[src/rtl/reset_ctrl.sv]
// Board reset sequencer: debounced button, minimum assert time and staggered
// per-domain release. Every register powers up at its reset value.
module reset_ctrl #(
  parameter int POR_CYCLES      = 32,
  parameter int NUM_DOMAINS     = 2,
  parameter int STAGGER_CYCLES  = 4,
  parameter int DEBOUNCE_CYCLES = 12000,
  parameter int BTN_ACTIVE_LOW  = 1
) (
  input  logic                   clk,
  input  logic                   reset_i,
  input  logic                   btn_i,
  output logic [NUM_DOMAINS-1:0] rst_o,
  output logic                   ready_o,
  output logic                   btn_press_o
);

  localparam int CNT_W = (POR_CYCLES      > 1) ? $clog2(POR_CYCLES)      : 1;
  localparam int S_W   = (STAGGER_CYCLES  > 1) ? $clog2(STAGGER_CYCLES)  : 1;
  localparam int K_W   = (NUM_DOMAINS     > 1) ? $clog2(NUM_DOMAINS)     : 1;
  localparam int DC_W  = (DEBOUNCE_CYCLES > 1) ? $clog2(DEBOUNCE_CYCLES) : 1;

  localparam logic [CNT_W-1:0] CNT_LAST = CNT_W'(POR_CYCLES - 1);
  localparam logic [S_W-1:0]   S_LAST   = S_W'(STAGGER_CYCLES - 1);
  localparam logic [K_W-1:0]   K_LAST   = K_W'(NUM_DOMAINS - 1);
  localparam logic [DC_W-1:0]  DC_LAST  = DC_W'(DEBOUNCE_CYCLES - 1);

  typedef enum logic [1:0] {
    ST_ASSERT  = 2'd0,
    ST_RELEASE = 2'd1,
    ST_RUN     = 2'd2
  } state_t;

  // ---------------------------------------------------------------------
  // Button front end: normalise to pressed = 1, synchronise, debounce.
  // ---------------------------------------------------------------------
  logic            btn_pressed;
  logic            sync1_q = 1'b0;
  logic            sync2_q = 1'b0;
  logic            db_q    = 1'b0;
  logic            db_d;
  logic [DC_W-1:0] dc_q    = '0;
  logic [DC_W-1:0] dc_d;
  logic            press_q = 1'b0;
  logic            press_d;

  assign btn_pressed = (BTN_ACTIVE_LOW != 0) ? ~btn_i : btn_i;

  always_comb begin
    db_d    = db_q;
    dc_d    = '0;
    press_d = 1'b0;
    if (sync2_q != db_q) begin
      if (dc_q == DC_LAST) begin
        db_d    = sync2_q;
        press_d = sync2_q;
      end else begin
        dc_d = dc_q + 1'b1;
      end
    end
  end

  always_ff @(posedge clk) begin
    if (reset_i) begin
      sync1_q <= 1'b0;
      sync2_q <= 1'b0;
      db_q    <= 1'b0;
      dc_q    <= '0;
      press_q <= 1'b0;
    end else begin
      sync1_q <= btn_pressed;
      sync2_q <= sync1_q;
      db_q    <= db_d;
      dc_q    <= dc_d;
      press_q <= press_d;
    end
  end

  // ---------------------------------------------------------------------
  // Release sequencer. Outputs are registered; the FSM only looks at the
  // registered debounced level, so nothing reaches rst_o combinationally.
  // ---------------------------------------------------------------------
  logic                   req;
  state_t                 state_q = ST_ASSERT;
  state_t                 state_d;
  logic [CNT_W-1:0]       cnt_q   = '0;
  logic [CNT_W-1:0]       cnt_d;
  logic [S_W-1:0]         s_q     = '0;
  logic [S_W-1:0]         s_d;
  logic [K_W-1:0]         k_q     = '0;
  logic [K_W-1:0]         k_d;
  logic [NUM_DOMAINS-1:0] rst_q   = '1;
  logic [NUM_DOMAINS-1:0] rst_d;
  logic                   ready_q = 1'b0;
  logic                   ready_d;

  assign req = db_q;

  always_comb begin
    state_d = state_q;
    cnt_d   = cnt_q;
    s_d     = s_q;
    k_d     = k_q;
    rst_d   = rst_q;
    ready_d = ready_q;
    case (state_q)
      ST_ASSERT: begin
        rst_d   = '1;
        ready_d = 1'b0;
        if (req) begin
          cnt_d = '0;
        end else if (cnt_q == CNT_LAST) begin
          rst_d[0] = 1'b0;
          cnt_d    = '0;
          if (NUM_DOMAINS == 1) begin
            state_d = ST_RUN;
            ready_d = 1'b1;
          end else begin
            state_d = ST_RELEASE;
            k_d     = K_W'(1);
            s_d     = '0;
          end
        end else begin
          cnt_d = cnt_q + 1'b1;
        end
      end

      ST_RELEASE: begin
        if (req) begin
          state_d = ST_ASSERT;
          rst_d   = '1;
          ready_d = 1'b0;
          cnt_d   = '0;
        end else if (s_q == S_LAST) begin
          for (int i = 0; i < NUM_DOMAINS; i++) begin
            if (k_q == K_W'(i)) rst_d[i] = 1'b0;
          end
          s_d = '0;
          if (k_q == K_LAST) begin
            state_d = ST_RUN;
            ready_d = 1'b1;
          end else begin
            k_d = k_q + 1'b1;
          end
        end else begin
          s_d = s_q + 1'b1;
        end
      end

      ST_RUN: begin
        rst_d   = '0;
        ready_d = 1'b1;
        if (req) begin
          state_d = ST_ASSERT;
          rst_d   = '1;
          ready_d = 1'b0;
          cnt_d   = '0;
        end
      end

      default: begin
        state_d = ST_ASSERT;
        rst_d   = '1;
        ready_d = 1'b0;
        cnt_d   = '0;
      end
    endcase
  end

  always_ff @(posedge clk) begin
    if (reset_i) begin
      state_q <= ST_ASSERT;
      cnt_q   <= '0;
      s_q     <= '0;
      k_q     <= '0;
      rst_q   <= '1;
      ready_q <= 1'b0;
    end else begin
      state_q <= state_d;
      cnt_q   <= cnt_d;
      s_q     <= s_d;
      k_q     <= k_d;
      rst_q   <= rst_d;
      ready_q <= ready_d;
    end
  end

  assign rst_o       = rst_q;
  assign ready_o     = ready_q;
  assign btn_press_o = press_q;

endmodule

[config.mk]
export PLATFORM = ihp-sg13g2
export DESIGN_NAME = reset_ctrl
export DESIGN_NICKNAME = d
export VERILOG_FILES = /design/src/rtl/reset_ctrl.sv
export SDC_FILE = /design/constraint.sdc
export NUM_CORES = 1
export LEC_CHECK = 0
export BUFFER_PORTS_ARGS = -buffer_cell sg13g2_buf_4
export CAP_MARGIN = 20
export CORE_AREA = 18 18 99 102
export CTS_CLUSTER_DIAMETER = 150
export CTS_CLUSTER_SIZE = 5
export DETAILED_ROUTE_END_ITERATION = 6
export DIE_AREA = 0 0 117 120
export PLACE_DENSITY = 0.66
export SLEW_MARGIN = 0
export SYNTH_ARGS = -nofsm -noshare
export SYNTH_HDL_FRONTEND = slang
export SYNTH_SLANG_ARGS = --single-unit
[constraint.sdc]
create_clock -name clk -period 1.1 [get_ports clk]
set_input_delay 0.055 -clock clk [delete_from_list [all_inputs] [get_ports clk]]
set_output_delay 0.055 -clock clk [all_outputs]
set_load 0.02 [all_outputs]
======== After elaboration in Yosys (flattened, before gate mapping) ========
Index checks and enable logic that the tools add are counted.
word-level totals
  output and inout port bits .............. 4
  bits in registers ....................... 31
  input port bits ......................... 3
  logic and storage cells ................. 80
cells by class
  reductions and logical operators ........ 11
  mux-type cells .......................... 35
  bitwise operators ....................... 3
  equality and inequality tests ........... 15
  add/sub/neg operators ................... 4
operators with widths
  operator                 number
  $mux W2                  13
  $mux W5                  3
  $add A14 B1 Y14 const B  1
  $eq A14 B14 Y1 const B   1
  $mux W1                  13
  $pmux W2 S3              2
  $ne A2 B2 Y1 const B     5
  $pmux W5 S2              1
  $reduce_and A5 Y1        2
  $ne A3 B3 Y1 const B     3
  $reduce_and A2 Y1        3
  $reduce_or A3 Y1         2
  $add A5 B1 Y5 const B    1
  $eq A5 B5 Y1 const B     1
  $eq A2 B2 Y1 const B     2
  $pmux W1 S2              2
  $pmux W2 S2              1
  $reduce_and A4 Y1        1
  $not A1 Y1               3
  $add A2 B1 Y2 const B    1
  $eq A2 B1 Y1 const B     1
  $logic_not A2 Y1         1
  $ne A2 B1 Y1 const B     1
  $reduce_bool A2 Y1       1
  other kinds (3)          3

======== Logic depth before layout (Yosys ltp) ========
Gate-level depths: netlist of the first run.
  depth in word-level cells ............... 5
  gate-level depth with buffers ........... 5
  depth with buffers taken out ............ 4

======== Least setup slack after synthesis of the first run ========
OpenSTA, ideal clock, no wires.
  path type ............................... register to register
  start ................................... register dc_q[0]
  end ..................................... register dc_q[10]
  data required time ...................... 981 ps
  stages on the path, launching flop included .. 6
  library setup time ...................... 119 ps
  path buffers ............................ 1
  slack ................................... 106 ps
  period minus slack after synthesis ...... 994 ps
  arrival ................................. 875 ps
  cell sequence ........................... dfrbpq_1 -> and4_2 -> nand2b_1 -> o21ai_1 -> buf_8 -> nor2_2
between the ends
  cells in the longest elaborated chain, start to end .. 2
  elaborated cells on any way between the ends .. 3
  those cells by class .................... add/sub (1); eq/ne (1); reduce/logical (1)
RTL lines
  what                                                     RTL line  source
  from (decl)                                              42        logic [DC_W-1:0] dc_q = '0;
  from (signal assigned)                                   68        dc_q <= '0;
  from (signal assigned)                                   74        dc_q <= dc_d;
  branches (longest 2 deep; another with $add A14 B1 Y14)  --
Several ways; the timed one is not identified.
A chain may end at the register's enable or synchronous reset.

======== Final worst setup path of the first run ========
  start ................................... register dc_q[5]
  end ..................................... register dc_q[11]
The elaborated chain is that of the path after synthesis.

==> results of run 1 <==
-- cells in the final DEF, fill, tap and decap left out --
| cell type | Yosys | routed |
|---|---|---|
| a21oi_1 | 13 | 13 |
| or2_1 | 2 | 2 |
| xnor2_1 | 12 | 12 |
| nor4_2 | 0 | 1 |
| dlygate4sd3_1 | 0 | 1 |
| mux2_1 | 1 | 1 |
| nor4_1 | 5 | 4 |
| nand3_1 | 12 | 12 |
| nor2_2 | 10 | 10 |
| nand4_1 | 4 | 4 |
| tiehi | 1 | 31 |
| nand2b_1 | 5 | 5 |
| buf_2 | 0 | 2 |
| xor2_1 | 3 | 3 |
| nor3_1 | 8 | 8 |
| dfrbpq_1 | 31 | 31 |
| buf_4 | 0 | 17 |
| nand2_1 | 9 | 9 |
| and2_1 | 7 | 7 |
| inv_1 | 7 | 8 |
| a21o_1 | 1 | 1 |
| and4_2 | 1 | 1 |
| nor2b_1 | 5 | 5 |
| and4_1 | 1 | 1 |
| buf_1 | 5 | 8 |
| nor2b_2 | 3 | 3 |
| o21ai_1 | 13 | 13 |
| nor2_1 | 16 | 16 |
-- power by group --
group / switching [mW] / internal, mW
clock: 0.258 / 0.301
combinational: 0.0305 / 0.0179
sequential: 0.00887 / 1.53
total: 0.298 / 1.84
-- layout make-up --
| type | instances | area (sq um) |
|---|---|---|
| Clock buffer | 9 | 131 |
| Clock inverter | 1 | 5.44 |
| Fill cell | 378 | 2970 |
| Inverter | 7 | 38.1 |
| Multi-Input combinational cell | 131 | 1310 |
| Sequential cell | 31 | 1520 |
| Tie cell | 31 | 225 |
| Timing Repair Buffer | 19 | 209 |
-- flip-flops by register name, indices dropped and copies added, names as in the netlist --
name and count:
sync2_q 1, cnt_q 5, k_q 1, btn_press_o 1
sync1_q 1, db_q 1, dc_q 14, state_q 2
rst_o 2, ready_o 1, s_q 2
-- metal layers --
metal	vias up	track usage
Metal1	694	-
Metal2	539	0.134
Metal3	20	0.0608
Metal4	0	0
Metal5	-	0
-- repair_timing --
item,CTS,global route
setup endpoints to repair,3,13
resized for setup,1,5
setup buffers,0,1
hold buffers,1,0
hold endpoints to repair,1,0
pin swaps,0,3
-- worst register-to-register path, stage delays in order (launching register included) --
cell and delay (ns):
dfrbpq_1 0.23, nand3_1 0.28, nor4_1 0.24, xnor2_1 0.16
nor2_2 0.06
-- kinds of logic (layout without fill, tap and decap cells) --
group	Yosys count	after routing	synth area share
DFF	31	31	0.520
and+or+nand+nor	88	88	0.278
xor gates and xnor gates	15	15	0.0746
muxes	1	1	0.00622
AOI/OAI and AO/OA	27	27	0.0851
buffers and inverters	13	36	0.0336
other	1	31	0.00249
-- through the flow --
stage	setup TNS (ns)	hold WS [ns]	worst slack (ns)	std cells
finish	0	0.0825	0.0249	229
global route	-0.0324	0.0714	-0.0324	229
CTS	0	0.0717	0.0229	228
detailed placement	0	0.187	0.00431	217
global placement	0	0.184	0.0724	217
floorplan	0	0.111	0.106	206
-- worst max path at each step --
stage	from	endpoint	slack, ns	cells past startpoint
5_1_grt	dc_q[5]	dc_q[11]	-0.03	4
3_5_place_dp	dc_q[7]	dc_q[13]	0.004	5
6_report	dc_q[5]	dc_q[11]	0.02	4
2_1_floorplan	dc_q[0]	dc_q[10]	0.11	5
4_1_cts	dc_q[7]	dc_q[1]	0.02	5
3_3_place_gp	dc_q[1]	dc_q[13]	0.07	5
-- cell usage after synthesis --
master and n:
a21o_1 1, a21oi_1 13, and2_1 7, and4_1 1
and4_2 1, buf_1 5, buf_8 1, dfrbpq_1 31
inv_1 7, mux2_1 1, nand2_1 9, nand2b_1 5
nand3_1 12, nand4_1 4, nor2_1 16, nor2_2 10
nor2b_1 5, nor2b_2 3, nor3_1 8, nor4_1 5
o21ai_1 13, or2_1 2, tiehi 1, xnor2_1 12
xor2_1 3
==> results.cfg, run 1 <==
[critical_path]
startpoint_type = flop
crit_slowest_cell = nand3_1
cp.required_ns = 1.20
r2r-start = dc_q[5]
cp_cell_sequence = nand3_1, nor4_1, xnor2_1, nor2_2
slowest_delay_ns = 0.28
crit_arrival_ns = 1.17
path_class = reg2reg
worst-path-buf-inv = 0
r2r-end = dc_q[11]
crit_family = simple AND/OR/NAND/NOR gates
worstPathMaxFanout = 6
r2r_setup_slack_ns = 0.02
critPathCaptureType = flop
r2r_cells = 4

[pwr]
power_mw = 2.14
p_per_area_mw_per_mm2 = 624
ir_drop_v = 0.00277
p_leak_nw = 196

[logic_synthesis]
yosysWarnings = 1
synth.avg_cell_area_sq_um = 16.6
ys_seq_area_frac = 0.520
yosys.area.top_type = dfrbpq_1
ys_types = 25
ys_ff_latch = 31
synth_top_area_share = 0.520
syn-instance-count = 176
synthTopCellsByArea = dfrbpq_1 (52%), xnor2_1 (6.0%), a21oi_1 (4.0%)
synth_area_sq_mm = 0.00292

[layout]
drive_gt1_frac = 0.148
num_antenna_cells = 0
area_delta_synth_final_pct = 17.6
fin_util = 0.536
fin_area_sq_mm = 0.00343
final_nets = 233

[global_route]
grt_pass1_wl_um = 7010
grt_max_degree = 9
grt_overflow = 0
grt.total_usage = 0.0459
antenna_found_initial = 0
grt_pass1_vias = 1193

[clock_tree]
numCtsBuffers = 9
clk_latency_ns = 0.22
clk_path_buf_depth = 2
cts_sinks = 31
cts_root_buffer = buf_4
clkTransAtPathRegs_ns = 0.04
cts_tree = built
htreeDepth = 3

[routing]
wl_metal3_um = 1560
dr_wl_metal4_um = 101
first_iter_violations = 81
vias_per_cell = 5.47
detail-route-antenna-nets = 0
drtPass1Iterations = 4
drcViolationCount = 0
drt-metal2-wl_um = 2680
top_layer_used = Metal4
totalWireLength_um = 4340
vias = 1253
post_drt_wl_per_cell_um = 19.0

[floorplanning]
taps = 0
start_util = 0.456
die_w_um = 117
fp.coreArea_sq_mm = 0.00640
pin_count = 7
die_area_sq_mm = 0.0140
die_h_um = 120
rows = 21

[outcome]
outcome = complete, no violations

[place]
gp_routability_congestion = 0.438
dp_hpwl_um = 3200
numPortBuffers = 6
place_area_sq_mm = 0.00325

[flow_run]
drv_cap = 0

[timing]
slew_viol_final = 0
finalCritPeriodShare = 0.977
slew_headroom = 0.883
finalClockSkew_ns = 0.00544
period_minus_slack_ns = 1.08
hold_viol = 0
setup_viol = 0
max_freq_mhz = 930
drv_fanout = 0
tightest_slew_ns = 0.294

[worst_hold_path]
min_path_type = in2reg
min_from = reset_i
hold_path_end = dc_q[3]
hold_depth = 3
(Power assumes the default switching activity.)
==> run 2: changes to the inputs <==
--- a/config.mk
+++ b/config.mk
@@ -13,6 +13,7 @@
 export DETAILED_ROUTE_END_ITERATION = 6
 export DIE_AREA = 0 0 117 120
 export PLACE_DENSITY = 0.66
+export RECOVER_POWER = 25
 export SLEW_MARGIN = 0
 export SYNTH_ARGS = -nofsm -noshare
 export SYNTH_HDL_FRONTEND = slang
==> constraint.sdc (replaced) <==
create_clock -name clk -period 1 [get_ports clk]
set_input_delay 0.05 -clock clk [delete_from_list [all_inputs] [get_ports clk]]
set_output_delay 0.05 -clock clk [all_outputs]
set_load 0.02 [all_outputs]
==> run 2 against run 1 <==
Global-route usage increased by 0.16 points. Core utilization increased by 1.8 points. Final cell count increased by 5.7%. Register-to-register slack about the same. Non-clock buffer count increased by 13. Sequential share of layout area decreased by 1.4 points. Via count increased by 2.6%. Flip-flop and latch count unchanged.
==> results.cfg, run 2 (synthesized netlist as in run 1, its figures left out) <==
[outcome]
outcome = complete, no violations

[timing]
drv_fanout = 0
hold_viol = 0
slew_viol_final = 0
tightest_slew_ns = 0.174
period_minus_slack_ns = 0.963
fin_tns_setup_ns = 0
finalClockSkew_ns = 0.00436
whs_ns = 0.261
slew_headroom = 0.930
max_freq_mhz = 1040
rsz0062_at_grt = yes
finalCritPeriodShare = 0.963
setup_viol = 0

[floorplanning]
die_w_um = 117
pin_count = 7
taps = 0
rows = 21
die_h_um = 120
fp.coreArea_sq_mm = 0.00640
die_area_sq_mm = 0.0140
start_util = 0.456

[pwr]
p_leak_nw = 185
power_mw = 2.36
ir_drop_v = 0.00381
p_per_area_mw_per_mm2 = 665

[clock_tree]
clk_path_buf_depth = 2
numCtsBuffers = 9
clk_latency_ns = 0.22
clkTransAtPathRegs_ns = 0.04
cts_sinks = 31
cts_root_buffer = buf_4
htreeDepth = 3
cts_tree = built

[layout]
drive_gt1_frac = 0.149
final_common_cell = tiehi
final_nets = 246
mostFrequentLayoutCells = tiehi (31), dfrbpq_1 (30), buf_1 (23)
largest_reg_flops = 14
regMostFlops = dc_q
reg_top3 = dc_q x14, cnt_q x5
final-instance-count-excl-fill = 242
area_delta_synth_final_pct = 21.6
num_antenna_cells = 0

[routing]
detail-route-antenna-nets = 0
wl_metal3_um = 1650
vias = 1285
drtPass1Iterations = 4
dr_wl_metal4_um = 86
post_drt_wl_per_cell_um = 18.3
drcViolationCount = 0
drt-metal2-wl_um = 2690
totalWireLength_um = 4430
first_iter_violations = 100
vias_per_cell = 5.31

[place]
dp_hpwl_um = 3290
gp_routability_congestion = 0.438
dp_cells = 227
numPortBuffers = 6

[global_route]
grt_overflow = 0
grt_max_degree = 9
antenna_found_initial = 0
grt_pass1_vias = 1248
grt.total_usage = 0.0476
grt_pass1_wl_um = 7250

[critical_path]
startpoint_type = flop
r2r_setup_slack_ns = 0.04
r2r_cells = 5
path_class = reg2reg
crit_arrival_ns = 1.07
critPathCaptureType = flop
cp.required_ns = 1.10
worstPathMaxFanout = 7

[worst_hold_path]
hold_depth = 1
min_path_type = reg2reg

[flow_run]
drv_cap = 0
## run 2: cell count changes in the layout (fill, tap and decap cells not counted), sizes merged
| cell | change |
|---|---|
| buf | +12 |
| dlygate4sd3 | +1 |
## run 2: layer usage
metal | GRT usage | vias to the layer above | part of all wire
Metal5 | 0 | - | 0
Metal4 | 0 | 0 | 0.019
Metal2 | 0.140 | 543 | 0.61
Metal3 | 0.0618 | 21 | 0.37
Metal1 | - | 721 | -
## run 2: area by class of cell
cell class,count,area (sq um)
clock buffers,9,131
clock inverters,1,5.44
fillers,392,2850
inverters,7,38.1
multi-input cells,131,1350
flip-flops and latches,31,1520
tie cells,31,225
repair buffers,32,285
## run 2: worst max-delay path: stages (launching register included)
cell	delay, ns
dfrbpq_1	0.19
nor2b_2	0.12
nand4_1	0.15
o21ai_1	0.17
buf_4	0.17
nor2_2	0.05
## run 2: stage by stage
step / worst slack, ns / util / area (sq um)
after CTS: 0.00835 / 0.548 / 3510
after floorplan: 0.00599 / - / 3140
after detailed placement: -0.0111 / 0.519 / 3320
final: 0.0369 / 0.555 / 3550
after global placement: 0.0367 / 0.519 / 3320
after global routing: 0.00124 / 0.555 / 3550
## run 2: worst paths after layout
kind | from | endpoint
setup / recovery | dc_q[13] | dc_q[9]
hold / removal | sync1_q | sync2_q
setup reg to reg | dc_q[13] | dc_q[9]
hold reg to reg | sync1_q | sync2_q
## run 2: report_power, final
part           total (mW)  switching, mW  internal (mW)
Sequential           1.69        0.00773           1.68
Clock               0.618          0.287          0.331
Combinational      0.0581         0.0361         0.0220
Total                2.36          0.331           2.03
## run 2: what timing repair did
action	4_1_cts	5_1_grt
gates resized for setup	2	9
hold buffers	2	0
setup buffers	0	3
pin swaps	0	6
setup endpoints to repair	6	11
endpoints found under the hold margin	2	0
